$ cat config.mk
export PLATFORM = asap7
export DESIGN_NAME = sram_serial_loader
export DESIGN_NICKNAME = d
export VERILOG_FILES = /design/src/rtl/sram_serial_loader.sv
export SDC_FILE = /design/constraint.sdc
export NUM_CORES = 1
export LEC_CHECK = 0
export BUFFER_PORTS_ARGS = -buffer_cell BUFx3_ASAP7_75t_R
export CORE_MARGIN = 1
export CORE_UTILIZATION = 35
export CORNER = TC
export CTS_CLUSTER_DIAMETER = 20
export DETAILED_ROUTE_END_ITERATION = 16
export PLACE_DENSITY = 0.62
export SLEW_MARGIN = 25
export SYNTH_ARGS = -nofsm -noshare
export SYNTH_HDL_FRONTEND = slang
export SYNTH_SLANG_ARGS = --single-unit
$ cat constraint.sdc
# times in ps, capacitances in fF
create_clock -name CLK -period 442 [get_ports CLK]
set_input_delay 22.1 -clock CLK [delete_from_list [all_inputs] [get_ports CLK]]
set_output_delay 22.1 -clock CLK [all_outputs]
set_load 0.5 [all_outputs]
$ cat src/rtl/sram_serial_loader.sv
// sram_serial_loader: turns parallel {addr,data} write requests into the SRAM I/O controller's serial load protocol.
// Latency: accept edge + 21 cycles to DONE with a controller that raises IO_RDY two cycles after the last bit.
// Backpressure: WR_READY is high only in IDLE. The host holds WR_VALID/WR_ADDR/WR_DATA until it is accepted.
//
// Ports:
//   CLK, RST_N               clock and asynchronous active-low reset
//   WR_VALID/WR_READY        host request handshake carrying WR_ADDR, WR_DATA
//   CLR_ERR                  synchronous clear of the sticky ERR flag
//   IO_RDY                   ready flag returned by the I/O controller
//   IO_BGN, IO_LOAD_N, IO_SI controller begin (low = clear), load strobe (active low), serial data
//   BUSY, DONE, ERR          status: not idle, one-cycle word acknowledge, sticky IO_RDY timeout
//
// Optional build macro SRAM_LDR_AUTOINC_EN: an internal address counter replaces WR_ADDR.
// A request with WR_DATA==0 and WR_ADDR!=0 presets that counter and starts no transfer.
module sram_serial_loader #(
  parameter int MEMORY_DATA_WIDTH = 8,
  parameter int MEMORY_ADDR_WIDTH = 9,
  parameter int REG_BITS_WIDTH    = MEMORY_ADDR_WIDTH + MEMORY_DATA_WIDTH,
  parameter int RDY_TIMEOUT       = 15
) (
  input  logic                         CLK,
  input  logic                         RST_N,
  input  logic                         WR_VALID,
  input  logic [MEMORY_ADDR_WIDTH-1:0] WR_ADDR,
  input  logic [MEMORY_DATA_WIDTH-1:0] WR_DATA,
  output logic                         WR_READY,
  input  logic                         CLR_ERR,
  input  logic                         IO_RDY,
  output logic                         IO_BGN,
  output logic                         IO_LOAD_N,
  output logic                         IO_SI,
  output logic                         BUSY,
  output logic                         DONE,
  output logic                         ERR
);

  localparam int CNT_W = $clog2(REG_BITS_WIDTH);

  typedef enum logic [2:0] {S_IDLE, S_ARM, S_START, S_SHIFT, S_WAIT} state_t;

  state_t                       state;
  state_t                       state_nxt;
  logic [REG_BITS_WIDTH-1:0]    shreg;
  logic [CNT_W-1:0]             bit_cnt;
  logic [7:0]                   tmo_cnt;
  logic [MEMORY_ADDR_WIDTH-1:0] word_addr;
  logic                         preset;
  logic                         accept;
  logic                         ack;
  logic                         timeout;

`ifdef SRAM_LDR_AUTOINC_EN
  logic [MEMORY_ADDR_WIDTH-1:0] addr_cnt;

  // A zero-data request to a non-zero address is a counter preset, not a write.
  assign preset    = WR_VALID && (state == S_IDLE) && (WR_DATA == '0) && (WR_ADDR != '0);
  assign word_addr = addr_cnt;

  always_ff @(posedge CLK or negedge RST_N) begin
    if (!RST_N) begin
      addr_cnt <= '0;
    end else if (preset) begin
      addr_cnt <= WR_ADDR;
    end else if (ack) begin
      addr_cnt <= addr_cnt + MEMORY_ADDR_WIDTH'(1);
    end
  end
`else
  assign preset    = 1'b0;
  assign word_addr = WR_ADDR;
`endif

  assign WR_READY = (state == S_IDLE);
  assign BUSY     = (state != S_IDLE);
  assign accept   = WR_VALID && WR_READY && !preset;
  assign ack      = (state == S_WAIT) && IO_RDY;
  // An acknowledge on the timeout edge takes priority, so timeout requires IO_RDY low.
  assign timeout  = (state == S_WAIT) && !IO_RDY && (tmo_cnt == 8'(RDY_TIMEOUT - 1));

  always_ff @(posedge CLK or negedge RST_N) begin
    if (!RST_N) begin
      state <= S_IDLE;
    end else begin
      state <= state_nxt;
    end
  end

  always_comb begin
    state_nxt = state;
    case (state)
      S_IDLE:  if (accept) state_nxt = S_ARM;
      S_ARM:   state_nxt = S_START;
      S_START: state_nxt = S_SHIFT;
      S_SHIFT: if (bit_cnt == '0) state_nxt = S_WAIT;
      S_WAIT:  if (ack || timeout) state_nxt = S_IDLE;
      default: state_nxt = S_IDLE;
    endcase
  end

  // Controller-facing outputs are registered from the next state so they
  // line up exactly with the state they belong to.
  always_ff @(posedge CLK or negedge RST_N) begin
    if (!RST_N) begin
      shreg     <= '0;
      bit_cnt   <= '0;
      tmo_cnt   <= '0;
      IO_BGN    <= 1'b0;
      IO_LOAD_N <= 1'b1;
      IO_SI     <= 1'b0;
      DONE      <= 1'b0;
      ERR       <= 1'b0;
    end else begin
      IO_BGN    <= (state_nxt != S_IDLE);
      IO_LOAD_N <= (state_nxt != S_START);
      DONE      <= ack;
      if (timeout) begin
        ERR <= 1'b1;
      end else if (CLR_ERR) begin
        ERR <= 1'b0;
      end
      case (state)
        S_IDLE: begin
          if (accept) shreg <= {word_addr, WR_DATA};
        end
        S_START: begin
          IO_SI   <= shreg[0];
          shreg   <= shreg >> 1;
          bit_cnt <= CNT_W'(REG_BITS_WIDTH - 1);
        end
        S_SHIFT: begin
          if (bit_cnt == '0) begin
            IO_SI   <= 1'b0;
            tmo_cnt <= '0;
          end else begin
            IO_SI   <= shreg[0];
            shreg   <= shreg >> 1;
            bit_cnt <= bit_cnt - CNT_W'(1);
          end
        end
        S_WAIT: begin
          tmo_cnt <= tmo_cnt + 8'd1;
        end
        default: ;
      endcase
    end
  end

endmodule

$ cat asap7_excerpts/config.mk
# From asap7/config.mk (excerpt)
# A value set with ?= is a default, which the design's own settings replace.
export DONT_USE_CELLS          = *x1p*_ASAP7* *xp*_ASAP7*
export DONT_USE_CELLS          += SDF* ICG*
export IO_PLACER_H             ?= M4
export IO_PLACER_V             ?= M5
export PLACE_DENSITY ?= 0.60
export MIN_ROUTING_LAYER       ?= M2
export MIN_CLK_ROUTING_LAYER   ?= M4
export MAX_ROUTING_LAYER       ?= M7
$ cat asap7_excerpts/tech.lef
# From asap7/lef/asap7_tech_1x_201209.lef (excerpt)
LAYER M2
  TYPE ROUTING ;
  DIRECTION HORIZONTAL ;
  WIDTH 0.018 ;
  PITCH 0.045 0.036 ;
END M2
LAYER M3
  TYPE ROUTING ;
  DIRECTION VERTICAL ;
  PITCH 0.036 ;
  WIDTH 0.018 ;
END M3
LAYER M4
  TYPE ROUTING ;
  DIRECTION HORIZONTAL ;
  PITCH 0.048 ;
  WIDTH 0.024 ;
END M4
LAYER M5
  TYPE ROUTING ;
  DIRECTION VERTICAL ;
  PITCH 0.048 ;
  WIDTH 0.024 ;
END M5
LAYER M6
  TYPE ROUTING ;
  DIRECTION HORIZONTAL ;
  PITCH 0.064 ;
  WIDTH 0.032 ;
END M6
LAYER M7
  TYPE ROUTING ;
  DIRECTION VERTICAL ;
  PITCH 0.064 ;
  WIDTH 0.032 ;
  TYPE ROUTING ;
  DIRECTION VERTICAL ;
END M7
# From asap7/lef/asap7sc7p5t_28_R_1x_220121a.lef (excerpt)
SITE asap7sc7p5t
  CLASS CORE ;
  SIZE 0.054 BY 0.270 ;
END asap7sc7p5t
$ cat asap7_excerpts/setRC.tcl
# From asap7/setRC.tcl (excerpt)
# kohm/um and fF/um, for estimates until the routed wires are extracted.
set_layer_rc -layer M2 -resistance 4.62311E-02 -capacitance 1.84542E-01
set_layer_rc -layer M3 -resistance 3.63251E-02 -capacitance 1.53955E-01
set_layer_rc -layer M4 -resistance 2.03083E-02 -capacitance 1.89434E-01
set_layer_rc -layer M5 -resistance 1.93005E-02 -capacitance 1.71593E-01
set_layer_rc -layer M6 -resistance 1.18619E-02 -capacitance 1.76146E-01
set_layer_rc -layer M7 -resistance 1.25311E-02 -capacitance 1.47030E-01
set_wire_rc -signal -resistance 3.23151E-02 -capacitance 1.73323E-01
set_wire_rc -clock -resistance 5.13971E-02 -capacitance 1.44549E-01
$ cat asap7_excerpts/cells.lib
/* An excerpt, not the whole library; the values are those that the flow read. It holds, for a
   selection of cell families, the type with the most instances after synthesis of the first run.
   Some cells of the worst setup path after layout of the first run are included. Delay tables are
   given for some arcs of that path. The other tables are samples, cut to their first index points.
   All files have the units and conditions of the first. Everything else is left out. */
/* asap7/lib/NLDM/asap7sc7p5t_AO_RVT_TT_nldm_211120.lib.gz */
library (asap7sc7p5t_AO_RVT_TT_nldm_211120) {
  delay_model : table_lookup;
  capacitive_load_unit (1,ff);
  leakage_power_unit : "1pW";
  time_unit : "1ps";
  voltage_unit : "1V";
  nom_temperature : 25;
  nom_voltage : 0.7;
  operating_conditions (PVT_0P7V_25C) {
    process : 1;
    temperature : 25;
    voltage : 0.7;
  }
  cell (AO21x1_ASAP7_75t_R) {
    area : 0.08748;
    leakage_power () {
      value : 121.333;
    }
    pin (Y) {
      direction : output;
      function : "(A1 * A2) + (B)";
    }
    pin (A1) {
      direction : input;
      capacitance : 0.556025;
    }
    pin (A2) {
      direction : input;
      capacitance : 0.57002;
    }
    pin (B) {
      direction : input;
      capacitance : 0.570737;
    }
  }
}
/* asap7/lib/NLDM/asap7sc7p5t_INVBUF_RVT_TT_nldm_220122.lib.gz */
library (asap7sc7p5t_INVBUF_RVT_TT_nldm_211120) {
  lu_table_template (delay_template_7x7_x1) {
    variable_1 : input_net_transition;
    variable_2 : total_output_net_capacitance;
  }
  cell (BUFx3_ASAP7_75t_R) {
    area : 0.08748;
    pin (Y) {
      direction : output;
      function : "A";
      timing () {
        related_pin : "A";
        timing_sense : positive_unate;
        timing_type : combinational;
        cell_fall (delay_template_7x7_x1) {
          index_1 ("5, 10, 20, 40, 80, 160, 320");
          index_2 ("1.44, 2.88, 5.76, 11.52, 23.04, 46.08, 92.16");
          values ( \
            "16.6395, 18.8667, 22.6254, 29.2754, 41.9648, 67.0208, 116.975", \
            "18.3329, 20.5664, 24.3236, 30.9962, 43.6936, 68.7655, 118.733", \
            "22.0225, 24.2364, 27.9728, 34.4761, 47.1618, 72.2073, 122.171", \
            "28.2286, 30.5576, 34.4179, 41.1153, 53.6814, 78.6843, 128.637", \
            "36.802, 39.3076, 43.3931, 50.3196, 63.009, 88.0221, 137.98", \
            "48.5232, 51.374, 55.7983, 62.9923, 75.8811, 100.929, 150.946", \
            "64.3952, 67.6884, 72.6856, 80.5673, 93.6845, 118.575, 168.232" \
          );
        }
      }
    }
    pin (A) {
      direction : input;
      capacitance : 0.62959;
    }
  }
  cell (INVx1_ASAP7_75t_R) {
    area : 0.04374;
    leakage_power () {
      value : 51.1588;
    }
    pin (Y) {
      direction : output;
      function : "!A";
      timing () {
        related_pin : "A";
        timing_sense : negative_unate;
        timing_type : combinational;
        cell_fall (delay_template_7x7_x1) {
          index_1 ("5, 10, 20, 40, 80, 160, 320");
          index_2 ("0.72, 1.44, 2.88, 5.76, 11.52, 23.04, 46.08");
          values ( \
            "6.00518, 8.39622, 13.0781, 22.4237, 41.1426, 78.379, 153.031", \
            "7.71302, 10.1596, 14.8368, 24.1492, 42.761, 80.0613, 154.617", \
            "10.1061, 13.3743, 18.4017, 27.697, 46.399, 83.5346, 158.105", \
            "13.269, 17.8226, 24.5832, 35.049, 53.655, 90.7296, 165.181", \
            "17.3575, 23.7179, 33.1966, 47.1425, 68.0362, 105.158, 179.514", \
            "22.5185, 31.2389, 44.3655, 63.7283, 92.1292, 134.491, 208.906", \
            "28.6074, 40.4989, 58.5851, 85.3283, 124.678, 182.428, 267.697" \
          );
        }
      }
    }
    pin (A) {
      direction : input;
      capacitance : 0.619928;
    }
  }
}
/* asap7/lib/NLDM/asap7sc7p5t_SEQ_RVT_TT_nldm_220123.lib */
library (asap7sc7p5t_SEQ_RVT_TT_nldm_220123) {
  power_lut_template (passive_power_template_7x1) {
    variable_1 : input_transition_time;
  }
  cell (DFFASRHQNx1_ASAP7_75t_R) {
    area : 0.37908;
    leakage_power () {
      value : 288.555;
    }
    pin (QN) {
      direction : output;
      function : "IQN";
    }
    pin (CLK) {
      direction : input;
      capacitance : 0.462899;
      internal_power () {
        when : "(!D * !RESETN * !SETN * !QN)";
        rise_power (passive_power_template_7x1) {
          index_1 ("5, 10");
          values ( \
            "0.267014, 0.264108" \
          );
        }
      }
    }
    pin (D) {
      direction : input;
      capacitance : 0.561679;
    }
    pin (RESETN) {
      direction : input;
      capacitance : 0.73979;
    }
    pin (SETN) {
      direction : input;
      capacitance : 1.07945;
    }
    ff (IQN,IQNN) {
      clear : "!SETN";
      clocked_on : "CLK";
      next_state : "!D";
      preset : "!RESETN";
    }
  }
}
---- Yosys cells after proc, flatten, opt, wreduce, memory -nomap -nowiden ----
Index checks and enable logic that the tools add are counted.
word-level totals
  logic and storage cells ................. 52
  input port bits ......................... 22
  flip-flop bits (word level) ............. 38
  output and inout port bits .............. 7
cells by class
  add/sub/neg operators ................... 2
  equality and inequality tests ........... 9
  reduce and logical (&&, ||, !) cells .... 17
  mux-type cells .......................... 15
operators with widths
  cell                   count
  $pmux W17 S3           1
  $mux W17               2
  $pmux W8 S2            1
  $pmux W3 S5            1
  $pmux W5 S2            1
  $mux W3                3
  $reduce_bool A3 Y1     3
  $add A8 B1 Y8 const B  1
  $eq A8 B4 Y1 const B   1
  $mux W8                1
  $eq A3 B2 Y1 const B   2
  $reduce_bool A2 Y1     3
  $logic_not A5 Y1       1
  $mux W5                1
  $sub A5 B1 Y5 const B  1
  $logic_and A1 B1 Y1    4
  $ne A2 B2 Y1 const B   2
  $reduce_and A2 Y1      2
  $eq A3 B1 Y1 const B   1
  $eq A3 B3 Y1 const B   1
  $logic_not A3 Y1       1
  $mux W1                3
  $ne A3 B2 Y1 const B   1
  $reduce_and A3 Y1      1
  4 further kinds        4

---- Longest topological paths before layout ----
Gate-level depths: netlist of the first run.
  word-level depth ........................ 7
  depth in mapped cells ................... 7

---- Worst setup path before layout of the first run ----
OpenSTA, ideal clock, no wires.
  path type ............................... register to register
  start point ............................. reg bit_cnt[2]
  end point ............................... reg shreg[10]
  required time ........................... 423.2 ps
  arrival time ............................ 228.9 ps
  setup time .............................. 18.8 ps
  path slack .............................. 194.3 ps
  stages on the path, launching flop included .. 7
  period minus slack after synthesis ...... 247.7 ps
  cells stage by stage .................... DFFASRHQNx1 > NAND3x2 > OR3x1 > BUFx6f > NAND2x2 > BUFx3 > OA21x2
between the ends
  longest elaborated chain between the ends .. 3
RTL lines
  what                                line  RTL
  from (decl)                         44    logic [CNT_W-1:0] bit_cnt;
  from (signal assigned)              128   bit_cnt <= CNT_W'(REG_BITS_WIDTH - 1);
  from (signal assigned)              137   bit_cnt <= bit_cnt - CNT_W'(1);
  $logic_not A5 Y1                    131   if (bit_cnt == '0) begin
  $ne A2 B2 Y1 (no source line)       --
  $reduce_and A3 Y1 (no source line)  --
  to (signal assigned)                123   if (accept) shreg <= {word_addr, WR_DATA};
  to (signal assigned)                127   shreg <= shreg >> 1;
  to (signal assigned)                136   shreg <= shreg >> 1;
  to (decl)                           43    logic [REG_BITS_WIDTH-1:0] shreg;
No other way between the ends.
A chain may end at the register's enable or synchronous reset.

---- Final worst setup path of the first run ----
  start point ............................. reg state[1]
  end point ............................... reg shreg[5]
between the ends
  longest elaborated chain between the ends .. 4
  elaborated cells between the ends (all ways) .. 9
  classes of those cells .................. eq/ne (4); mux (1); reduce/logical (4)
RTL lines
  what                                line     RTL
  from (decl)                         41       state_t state;
  from (signal assigned)              84       state <= state_nxt;
  $logic_not A3 Y1                    73, 121
  $logic_and A1 B1 Y1                 75       assign accept = WR_VALID && WR_READY && !preset;
  $ne A2 B1 Y1 (no source line)       --
  $reduce_and A3 Y1 (no source line)  --
Parallel ways exist; a longest one is shown, timed or not.

---- Cells and area after synthesis of the first run, for the excerpt's cell types ----
instances and area
  cell type         count  area (µm²)
  DFFASRHQNx1       38     14.405
  AO21x1            38     3.324
  INVx1             36     1.575
  BUFx3             2      0.175
  other types (23)  113    11.300
  total             227    30.778

---- Slew, load and delay along the final worst setup path of the first run ----
Loads are pin plus wire capacitance. Wire resistance can move a delay away from a plain table lookup.
start of the path
  path type ............................... register to register
  clock arrival at the launching flip-flop .. 51.4 ps
arcs
  cell type    timing arc  transitions   input wire delay (ps)  input transition (ps)  fanout  load (fF)  cell delay (ps)
  DFFASRHQNx1  CLK to QN   rise to rise  0.0                    33.0                   6       4.43       81.1
  INVx1        A to Y      rise to fall  0.1                    54.3                   10      7.24       43.9
  BUFx3        A to Y      fall to fall  0.5                    60.3                   11      7.34       40.3
  OA21x2       A1 to Y     fall to fall  1.0                    23.8                   17      13.23      49.2
  NAND2x2      B to Y      fall to rise  2.8                    54.6                   18      13.65      51.0
  OA21x2       A1 to Y     rise to rise  1.0                    86.8                   1       0.73       38.1
at the end point
  arrival time ............................ 360.6 ps
  required time ........................... 477.4 ps
  path slack .............................. 116.8 ps

==> summary.txt, run 1 <==
Final layout
  • Sequential cell area: 14.4 sq um
  • Diode count: 0
  • Synthesis-to-finish area growth: 20.0%
  • Finished Core Util: 0.431
  • Layout cell share with drive strength beyond 1: 0.285
  • Multi-input gate area: 13.4 sq um
  • Fillers: 440
  • Layout Nets: 318

Synth
  • Post-synth ARST share: 1.00
  • Most used DFF post-synth: DFFASRHQNx1
  • Synth Register Bits: 38
  • Mean Syn Cell Area: 0.136 sq um
  • Syn. warnings: 1
  • Netlist Area Pre-Place: 30.8 sq um
  • Synth cell types: 27
  • Ranking of synthesized cells by area: DFFASRHQNx1 (47%), AO21x1 (11%), OA21x2 (8.0%)
  • Post-synth top area share: 0.468
  • Sequential area share after synthesis: 0.468
  • Cells after synthesis: 227
  • Post-synth top area cell: DFFASRHQNx1

Floorplan
  • Row cnt: 34
  • Initial Util: 0.359
  • I/O pins: 29
  • Core area: 85.8 sq um
  • Die area: 129 sq um
  • Die Y: 11.4 microns
  • Die Wd: 11.4 microns

Min path
  • Hold Crit Depth: 3
  • Worst-case hold path end point: DONE
  • Worst hold path class: input pin to register
  • Min-delay src: IO_RDY

Global routing
  • Largest net degree at the start of global routing: 26
  • Vias in the first global route: 2071
  • Gr usage total: 0.0563
  • First-pass GRT wire length: 925 microns
  • Total gr overflow: 0

Routing
  • WL/cell: 1.55 microns
  • Length of the first detailed-routing pass in iterations: 2
  • Routed wire length: 562 microns
  • Detailed Route Iter0 Violations: 63
  • Post-route ant nets: 0
  • Vias: 2174
  • Vias per inst: 5.99
  • Residual DRC: 0

Pwr
  • Pwr dens: 14700 mW/mm^2
  • Pleak: 25.8 nW
  • Pwr Total: 0.544 mW
  • Peak VDD IR: 0.00351 V

Placed design
  • Placed wire-length estimate: 394 microns
  • IO buf count: 28
  • Placer Congestion: 0.532
  • Pre-CTS setup slack: 125 ps

Clocking
  • Reg clk slew, reported paths: 33 ps
  • Max H-tree Level: 2
  • Clk sinks: 38
  • Clock Latency Late Sink: 52 ps
  • CTS Buffer Depth: 2
  • Root Driver: BUFx2
  • CTS Buf Count: 5
  • Post-cts gate resize count: 0
  • CTS tree: built

STA
  • Slew @ Worst Pin: 135 ps
  • Period utilization: 0.736
  • Fin. Hold Viols: 0
  • FMAX: 3070 MHz
  • Post-Route Skew: 4.23 ps
  • Setup violators final: 0
  • Final TNS setup: 0 ps
  • RSZ-0062 raised after global routing: no
  • Max-slew violations: 0
  • Worst Slack Setup Final: 117 ps
  • Hold WS: 3.40 ps
  • Rel. slew slack: 0.577
  • Min Tclk post-route: 325 ps

Setup path
  • Worst r2r dst: shreg[5]
  • Crit path from: state[1]
  • Reg2reg setup slack: 117 ps
  • Crit path DAT: 361 ps
  • RR Startpoint: state[1]
  • CP max FO: 18
  • Req. time, crit path: 477 ps
  • Setup CP Type: register to register
  • Worst r2r path cells: 5
  • Worst setup SP type: register
  • Critical Path End Type: register

Outcome
  • Status: completed

Run
  • Max-cap check violation count: 0
-- sequential cells by signal (all words and copies together), names as in the netlist --
register / count
shreg: 17
tmo_cnt: 8
bit_cnt: 5
state: 3
DONE: 1
ERR: 1
IO_BGN: 1
IO_LOAD_N: 1
IO_SI: 1
-- per-layer routing --
layer / wire length (microns) / global-route usage / part of all wire / vias to the layer above
M6: 0 / 0 / 0 / 0
M7: 0 / 0 / 0 / -
M3: 269 / 0.110 / 0.48 / 102
M2: 232 / 0.133 / 0.41 / 1185
M5: 23 / 0.0189 / 0.041 / 0
M4: 37 / 0.0134 / 0.066 / 23
M1: - / - / - / 864
-- cells in the final DEF, fill, tap and decap left out, drive strengths merged --
cell type,Yosys,final
BUF,15,46
DFFASRHQN,38,38
TIEHI,1,38
AO21,38,38
INV,37,37
OA21,24,24
AND3,23,23
AND2,7,7
NOR2,7,7
NAND2,7,7
OR3,6,6
AND4,4,4
AO221,4,4
OAI22,3,3
OR4,2,2
AO32,2,2
OR2,2,2
OAI21,2,2
NAND3,1,1
OA211,1,1
OR5,1,1
AND5,1,1
AOI211,1,1
-- how the worst max path moves through the flow --
stage | slack (ps) | depth (start not counted) | to
6_report | 117 | 5 | shreg[5]
5_1_grt | 106 | 5 | shreg[7]
4_1_cts | 120 | 5 | shreg[6]
3_5_place_dp | 125 | 5 | shreg[6]
3_3_place_gp | 130 | 5 | shreg[10]
2_1_floorplan | 194 | 6 | shreg[10]
-- cell families (layout without fill, tap and decap cells) --
kind of cell	count (synthesis)	in the layout	synth area share
buffers and inverters	52	83	0.0966
other	1	38	0.00142
AND/OR/NAND/NOR	61	61	0.189
AO/OA/AOI/OAI	75	75	0.245
flip-flops	38	38	0.468
-- critical path, stage by stage (launching register included) --
cell,delay (ps)
DFFASRHQNx1,81
INVx1,44
BUFx3,40
OA21x2,49
NAND2x2,51
OA21x2,38
-- synth_stat cells (all sizes together), types with 2 or more instances --
library cell  number
AO21              38
DFFASRHQN         38
INV               37
OA21              24
AND3              23
BUF               15
AND2               7
NAND2              7
NOR2               7
OR3                6
AND4               4
AO221              4
OAI22              3
AO32               2
OAI21              2
OR2                2
OR4                2
-- metrics by stage --
stage                     instance area (sq um)  instances
after global placement                     35.8        348
after detailed placement                   35.8        348
after CTS                                  36.9        362
after global routing                       36.9        363
final                                      36.9        363
after floorplan                            32.4        264
-- report_power, final --
| part | internal, mW | switching (mW) | total, mW |
|---|---|---|---|
| registers | 0.151 | 0.0311 | 0.182 |
| clock network | 0.0192 | 0.0314 | 0.0506 |
| logic | 0.169 | 0.142 | 0.311 |
| total | 0.339 | 0.204 | 0.544 |
-- layout make-up --
class,count,area share
inverters,37,0.0442
clock buffers,6,0.0146
well taps,68,0.0537
multi-input cells,136,0.361
flip-flops and latches,38,0.390
tie cells,38,0.0450
repair buffers,40,0.0912
-- what timing repair did --
| action | in CTS | in global routing |
|---|---|---|
| hold buffers | 8 | 1 |
| setup buffers | 0 | 0 |
| endpoints found under the hold margin | 41 | 1 |
Note: power is estimated with default switching activity, not from simulation.
==> run 2, diff against run 1 <==
- clock period: 442 -> 335 ps (I/O delays scaled with it)
==> summary.txt, run 2 (synthesis gave the netlist of run 1 again) <==
Outcome
  • Status: completed (unchanged)

Final layout
  • Sequential cell area: 14.4 sq um (unchanged)
  • Multi-input gate area: 13.4 sq um (unchanged)
  • Diode count: 0 (unchanged)
  • Fillers: 440 (unchanged)
  • Layout cell share with drive strength beyond 1: 0.339 (was 0.285)
  • Synthesis-to-finish area growth: 26.6% (was 20.0%)
  • Biggest register: shreg (unchanged)
  • Largest register FFs: 17 (unchanged)
  • Fin cells: 387 (was 363)
  • Top Registers: shreg: 17 flops, tmo_cnt: 8 flops, bit_cnt: 5 flops (unchanged)
  • Finished Core Util: 0.454 (was 0.431)
  • Commonest non-fill, non-tap cells in the layout: DFFASRHQNx1 (38), TIEHIx1 (38), AO21x1 (38), INVx1 (36) (was DFFASRHQNx1 (38), TIEHIx1 (38), AO21x1 (38), INVx1 (36), BUFx3 (31))
  • Layout Nets: 340 (was 318)

Setup path
  • Worst setup SP type: register (unchanged)
  • Req. time, crit path: 372 ps (was 477 ps)
  • CP max FO: 13 (was 18)
  • Setup CP Type: register to register (unchanged)
  • Crit path DAT: 340 ps (was 361 ps)
  • Critical Path End Type: register (unchanged)

Global routing
  • M3 layer usage reported by global route: 0.118 (was 0.110)
  • Total gr overflow: 0 (unchanged)
  • Gr busiest metal: M2 (unchanged)
  • M4 usage: 0.0134 (unchanged)
  • Vias in the first global route: 2220 (was 2071)
  • Routing usage on M2: 0.139 (was 0.133)
  • Gr usage total: 0.0591 (was 0.0563)
  • Largest net degree at the start of global routing: 38 (was 26)
  • First-pass GRT wire length: 980 microns (was 925 microns)

Pwr
  • Pwr Total: 0.750 mW (was 0.544 mW)
  • Pleak: 28.3 nW (was 25.8 nW)
  • Peak VDD IR: 0.00443 V (was 0.00351 V)
  • Pwr dens: 19200 mW/mm^2 (was 14700 mW/mm^2)

Placed design
  • Placed wire-length estimate: 403 microns (was 394 microns)
  • Cells after DPL: 351 (was 348)
  • Placer Congestion: 0.528 (was 0.532)
  • Pre-CTS setup slack: 54.7 ps (was 125 ps)
  • IO buf count: 28 (unchanged)

Routing
  • Post-route ant nets: 0 (unchanged)
  • Residual DRC: 0 (unchanged)
  • Vias: 2287 (was 2174)
  • Routed length on M2: 234 microns (was 232 microns)
  • Routed wire length: 585 microns (was 562 microns)
  • Vias per inst: 5.91 (was 5.99)
  • DR WL M3: 296 microns (was 269 microns)
  • Length of the first detailed-routing pass in iterations: 3 (was 2)
  • Detailed Route Iter0 Violations: 68 (was 63)
  • WL/cell: 1.51 microns (was 1.55 microns)
  • M4 WL post-DR: 37 microns (unchanged)

STA
  • Worst Slack Setup Final: 32.4 ps (was 117 ps)
  • Final TNS setup: 0 ps (unchanged)
  • Max-slew violations: 0 (unchanged)
  • Setup violators final: 0 (unchanged)
  • Rel. slew slack: 0.481 (was 0.577)
  • Slew @ Worst Pin: 166 ps (was 135 ps)
  • RSZ-0062 raised after global routing: no (unchanged)
  • Period utilization: 0.903 (was 0.736)
  • Fin. Hold Viols: 0 (unchanged)
  • Post-Route Skew: 5.41 ps (was 4.23 ps)
  • FMAX: 3300 MHz (was 3070 MHz)
  • Min Tclk post-route: 303 ps (was 325 ps)

Floorplan
  • Die Y: 11.4 microns (unchanged)
  • Initial Util: 0.359 (unchanged)
  • I/O pins: 29 (unchanged)
  • Die Wd: 11.4 microns (unchanged)
  • Row cnt: 34 (unchanged)
  • Core area: 85.8 sq um (unchanged)
  • Die area: 129 sq um (unchanged)

Clocking
  • Post-CTS Setup Bufs: 0 (unchanged)
  • Clock Latency Late Sink: 54 ps (was 52 ps)
  • Clk sinks: 38 (unchanged)
  • CTS Buf Count: 5 (unchanged)
  • Hold Buf Count CTS: 28 (was 8)
  • Post-cts gate resize count: 0 (unchanged)
  • Reg clk slew, reported paths: 35 ps (was 33 ps)
  • Max H-tree Level: 2 (unchanged)
  • CTS Buffer Depth: 2 (unchanged)
  • CTS tree: built (unchanged)
  • Root Driver: BUFx2 (unchanged)

Run
  • Max-cap check violation count: 0 (unchanged)

Min path
  • Worst hold path class: input pin to register (unchanged)
==> run 2: cell count changes in the layout (fill, tap and decap cells not counted), sizes merged <==
cell and delta:
INV +1, BUF +23
==> run 2: through the flow <==
step	hold WS (ps)	cell area (sq um)
floorplan	-9.92	32.4
CTS	3.28	39.0
global placement	38.3	36.1
global route	3.26	39.0
finish	5.37	39.0
detailed placement	38.4	36.1
==> run 2: area by class of cell <==
class / count / area share
clock buffer: 7 / 0.0198
timing repair buffer: 62 / 0.130
multi-input combinational: 136 / 0.343
tap: 68 / 0.0509
tie: 38 / 0.0427
sequential: 38 / 0.370
clock inverter: 1 / 0.00187
inverter: 37 / 0.0419
==> run 2: path summary, 6_finish.rpt <==
| path | slack (ps) | cells past startpoint | start | to |
|---|---|---|---|---|
| max in group asynchronous | 247 | 5 | RST_N | shreg[16] |
| hold / removal | 5 | 4 | WR_VALID | shreg[16] |
| hold reg to reg | 68 | 1 | bit_cnt[1] | bit_cnt[1] |
| min in group asynchronous | 8 | 5 | RST_N | IO_LOAD_N |
| setup / recovery | 32 | 6 | state[1] | shreg[16] |
| setup reg to reg | 32 | 6 | state[1] | shreg[16] |
==> run 2: power breakdown <==
group	leakage, nW	switching (mW)	internal, mW	total, mW
clock	1.03	0.0463	0.0413	0.0877
combinational	20.9	0.191	0.231	0.423
sequential	6.43	0.0402	0.199	0.239
==> run 2: worst max-delay path: stages (launching register included) <==
cell and delay, ps:
DFFASRHQNx1 81, INVx1 42, NAND2x1 58, BUFx6f 36, AND4x1 32, BUFx2 18, AO21x1 14
==> run 2: per-layer routing <==
| metal | vias up | share of wire |
|---|---|---|
| M5 | 0 | 0.027 |
| M4 | 26 | 0.063 |
| M2 | 1263 | 0.40 |
| M1 | 910 | - |
| M7 | - | 0 |
| M3 | 88 | 0.51 |
| M6 | 0 | 0 |
==> run 3, diff against run 2 <==
==> constraint.sdc (replaced) <==
# times in ps, capacitances in fF
create_clock -name CLK -period 335 [get_ports CLK]
set_input_delay 50.25 -clock CLK [delete_from_list [all_inputs] [get_ports CLK]]
set_output_delay 50.25 -clock CLK [all_outputs]
set_load 0.5 [all_outputs]
==> summary.txt, run 3 (synthesis gave the netlist of run 1 again) <==
Outcome
  • Status: completed (unchanged)

Placed design
  • Pre-CTS setup slack: 54.7 ps (unchanged)
  • Placer Congestion: 0.528 (unchanged)
  • IO buf count: 28 (unchanged)
  • Placed wire-length estimate: 403 microns (unchanged)
  • Placed inst area: 36.1 sq um (unchanged)

Final layout
  • Commonest non-fill, non-tap cells in the layout: DFFASRHQNx1 (38), TIEHIx1 (38), AO21x1 (38), INVx1 (36), BUFx3 (33) (was DFFASRHQNx1 (38), TIEHIx1 (38), AO21x1 (38), INVx1 (36))
  • Diode count: 0 (unchanged)
  • Fillers: 443 (was 440)
  • Final non-filler cell area: 36.9 sq um (was 39.0 sq um)
  • Multi-input gate area: 13.4 sq um (unchanged)
  • Largest register FFs: 17 (unchanged)
  • Synthesis-to-finish area growth: 19.9% (was 26.6%)
  • Layout Nets: 312 (was 340)
  • Biggest register: shreg (unchanged)
  • Top Registers: shreg: 17 flops, tmo_cnt: 8 flops, bit_cnt: 5 flops (unchanged)
  • Sequential cell area: 14.4 sq um (unchanged)
  • Layout cell share with drive strength beyond 1: 0.275 (was 0.339)

Clocking
  • Clk sinks: 38 (unchanged)
  • Root Driver: BUFx2 (unchanged)
  • Post-cts gate resize count: 0 (unchanged)
  • CTS Buffer Depth: 2 (unchanged)
  • CTS Buf Count: 5 (unchanged)
  • CTS tree: built (unchanged)
  • Post-CTS Setup Bufs: 0 (unchanged)
  • Clock Latency Late Sink: 54 ps (about the same)
  • Max H-tree Level: 2 (unchanged)
  • Hold Buf Count CTS: 0 (was 28)
  • Reg clk slew, reported paths: 36 ps (was 35 ps)

Setup path
  • Most frequent CP cell: BUFx3
  • Slowest-stage cell, CP: DFFASRHQNx1 (unchanged)
  • CP max stage delay: 96 ps (was 81 ps)
  • Setup CP Type: register to output port (was register to register)
  • WP buf/inv: 3 (unchanged)
  • Critical Path End Type: output port (was register)
  • Crit path DAT: 252 ps (was 340 ps)
  • Req. time, crit path: 285 ps (was 372 ps)
  • Worst setup SP type: register (unchanged)
  • CP max FO: 10 (was 13)
  • Crit-path leading delay family: flip-flops (was buffers and inverters)
  • Critical path, cell by cell: BUFx3 > AND3x1 > INVx1 > BUFx3 (was INVx1 > NAND2x1 > BUFx6f > AND4x1 > BUFx2 > AO21x1)
  • Worst r2r path cells: 5 (was 6)
  • Cell count along the critical path: 4 (was 6)

STA
  • Rel. slew slack: 0.616 (was 0.481)
  • Final TNS setup: 0 ps (unchanged)
  • Fin. Hold Viols: 0 (unchanged)
  • Period utilization: 0.903 (about the same)
  • Post-Route Skew: 5.08 ps (was 5.41 ps)
  • Max-slew violations: 0 (unchanged)
  • Min Tclk post-route: 302 ps (was 303 ps)
  • Slew @ Worst Pin: 123 ps (was 166 ps)
  • Setup violators final: 0 (unchanged)
  • RSZ-0062 raised after global routing: no (unchanged)
  • Worst Slack Setup Final: 32.7 ps (was 32.4 ps)
  • FMAX: 3310 MHz (was 3300 MHz)

Routing
  • Post-route ant nets: 0 (unchanged)
  • Length of the first detailed-routing pass in iterations: 3 (unchanged)
  • Residual DRC: 0 (unchanged)
  • Detailed Route Iter0 Violations: 62 (was 68)
  • Vias: 2184 (was 2287)
  • Vias per inst: 6.08 (was 5.91)
  • WL/cell: 1.57 microns (was 1.51 microns)
  • Routed wire length: 565 microns (was 585 microns)

Pwr
  • Psw: 0.277 mW (was 0.278 mW)
  • Power share of the clock group: 0.118 (was 0.117)
  • Logic pwr share: 0.560 (was 0.564)
  • Sw Share: 0.372 (was 0.371)
  • Pwr dens: 20200 mW/mm^2 (was 19200 mW/mm^2)
  • Pleak: 26.3 nW (was 28.3 nW)
  • Pwr Total: 0.744 mW (was 0.750 mW)
  • Peak VDD IR: 0.00440 V (was 0.00443 V)
  • Power Internal: 0.468 mW (was 0.472 mW)
  • Register share of total power: 0.322 (was 0.319)

Global routing
  • Gr usage total: 0.0571 (was 0.0591)
  • Vias in the first global route: 2125 (was 2220)
  • Total gr overflow: 0 (unchanged)
  • Largest net degree at the start of global routing: 39 (was 38)
  • First-pass GRT wire length: 943 microns (was 980 microns)

Floorplan
  • Initial Util: 0.359 (unchanged)
  • Core area: 85.8 sq um (unchanged)
  • Die Wd: 11.4 microns (unchanged)
  • Row cnt: 34 (unchanged)
  • Die area: 129 sq um (unchanged)
  • I/O pins: 29 (unchanged)
  • Die Y: 11.4 microns (unchanged)

Min path
  • Worst hold path class: input pin to asynchronous set/reset pin (was input pin to register)

Run
  • Max-cap check violation count: 0 (unchanged)
-- run 3: cell types whose count changed in the layout (fill, tap and decap cells not counted), sizes merged --
cell / previous run / this run
BUF: 69 / 41
-- run 3: path summary, 6_finish.rpt --
| path | end | from | slack [ps] |
|---|---|---|---|
| max | BUSY | state[2] | 33 |
| min in group CLK | DONE | IO_RDY | 11 |
| max reg2reg | IO_BGN | state[1] | 46 |
| min reg2reg | bit_cnt[1] | bit_cnt[1] | 67 |
| min | IO_SI | RST_N | 4 |
| max in group asynchronous | IO_LOAD_N | RST_N | 265 |
-- run 3: power groups by stage --
stage / clock, mW / combinational [mW] / sequential [mW]
CTS: 0.0895 / 0.418 / 0.240
global placement: 0 / 0.414 / 0.243
detailed placement: 0 / 0.416 / 0.244
global route: 0.0930 / 0.439 / 0.243
floorplan: 0 / 0.388 / 0.237
finish: 0.0879 / 0.417 / 0.239
-- run 3: area by class of cell --
type	instances	area share
tap	68	0.0537
clock inverter	1	0.00197
tie	38	0.0450
sequential	38	0.390
inverter	37	0.0442
clock buffer	7	0.0209
multi-input combinational	136	0.362
timing repair buffer	34	0.0821
-- run 3: through the flow --
step / hold WS (ps) / cells / util
floorplan: 23.6 / 264 / -
global placement: 68.2 / 351 / 0.421
detailed placement: 68.6 / 351 / 0.421
CTS: 6.81 / 359 / 0.430
global route: 5.05 / 359 / 0.430
finish: 3.56 / 359 / 0.430
-- run 3: metal layers --
metal,wire [microns],track usage,up-vias
M7,0,0,-
M6,0,0,0
M5,21,0.0185,0
M4,35,0.0131,25
M3,277,0.113,99
M2,230,0.134,1206
M1,-,-,854
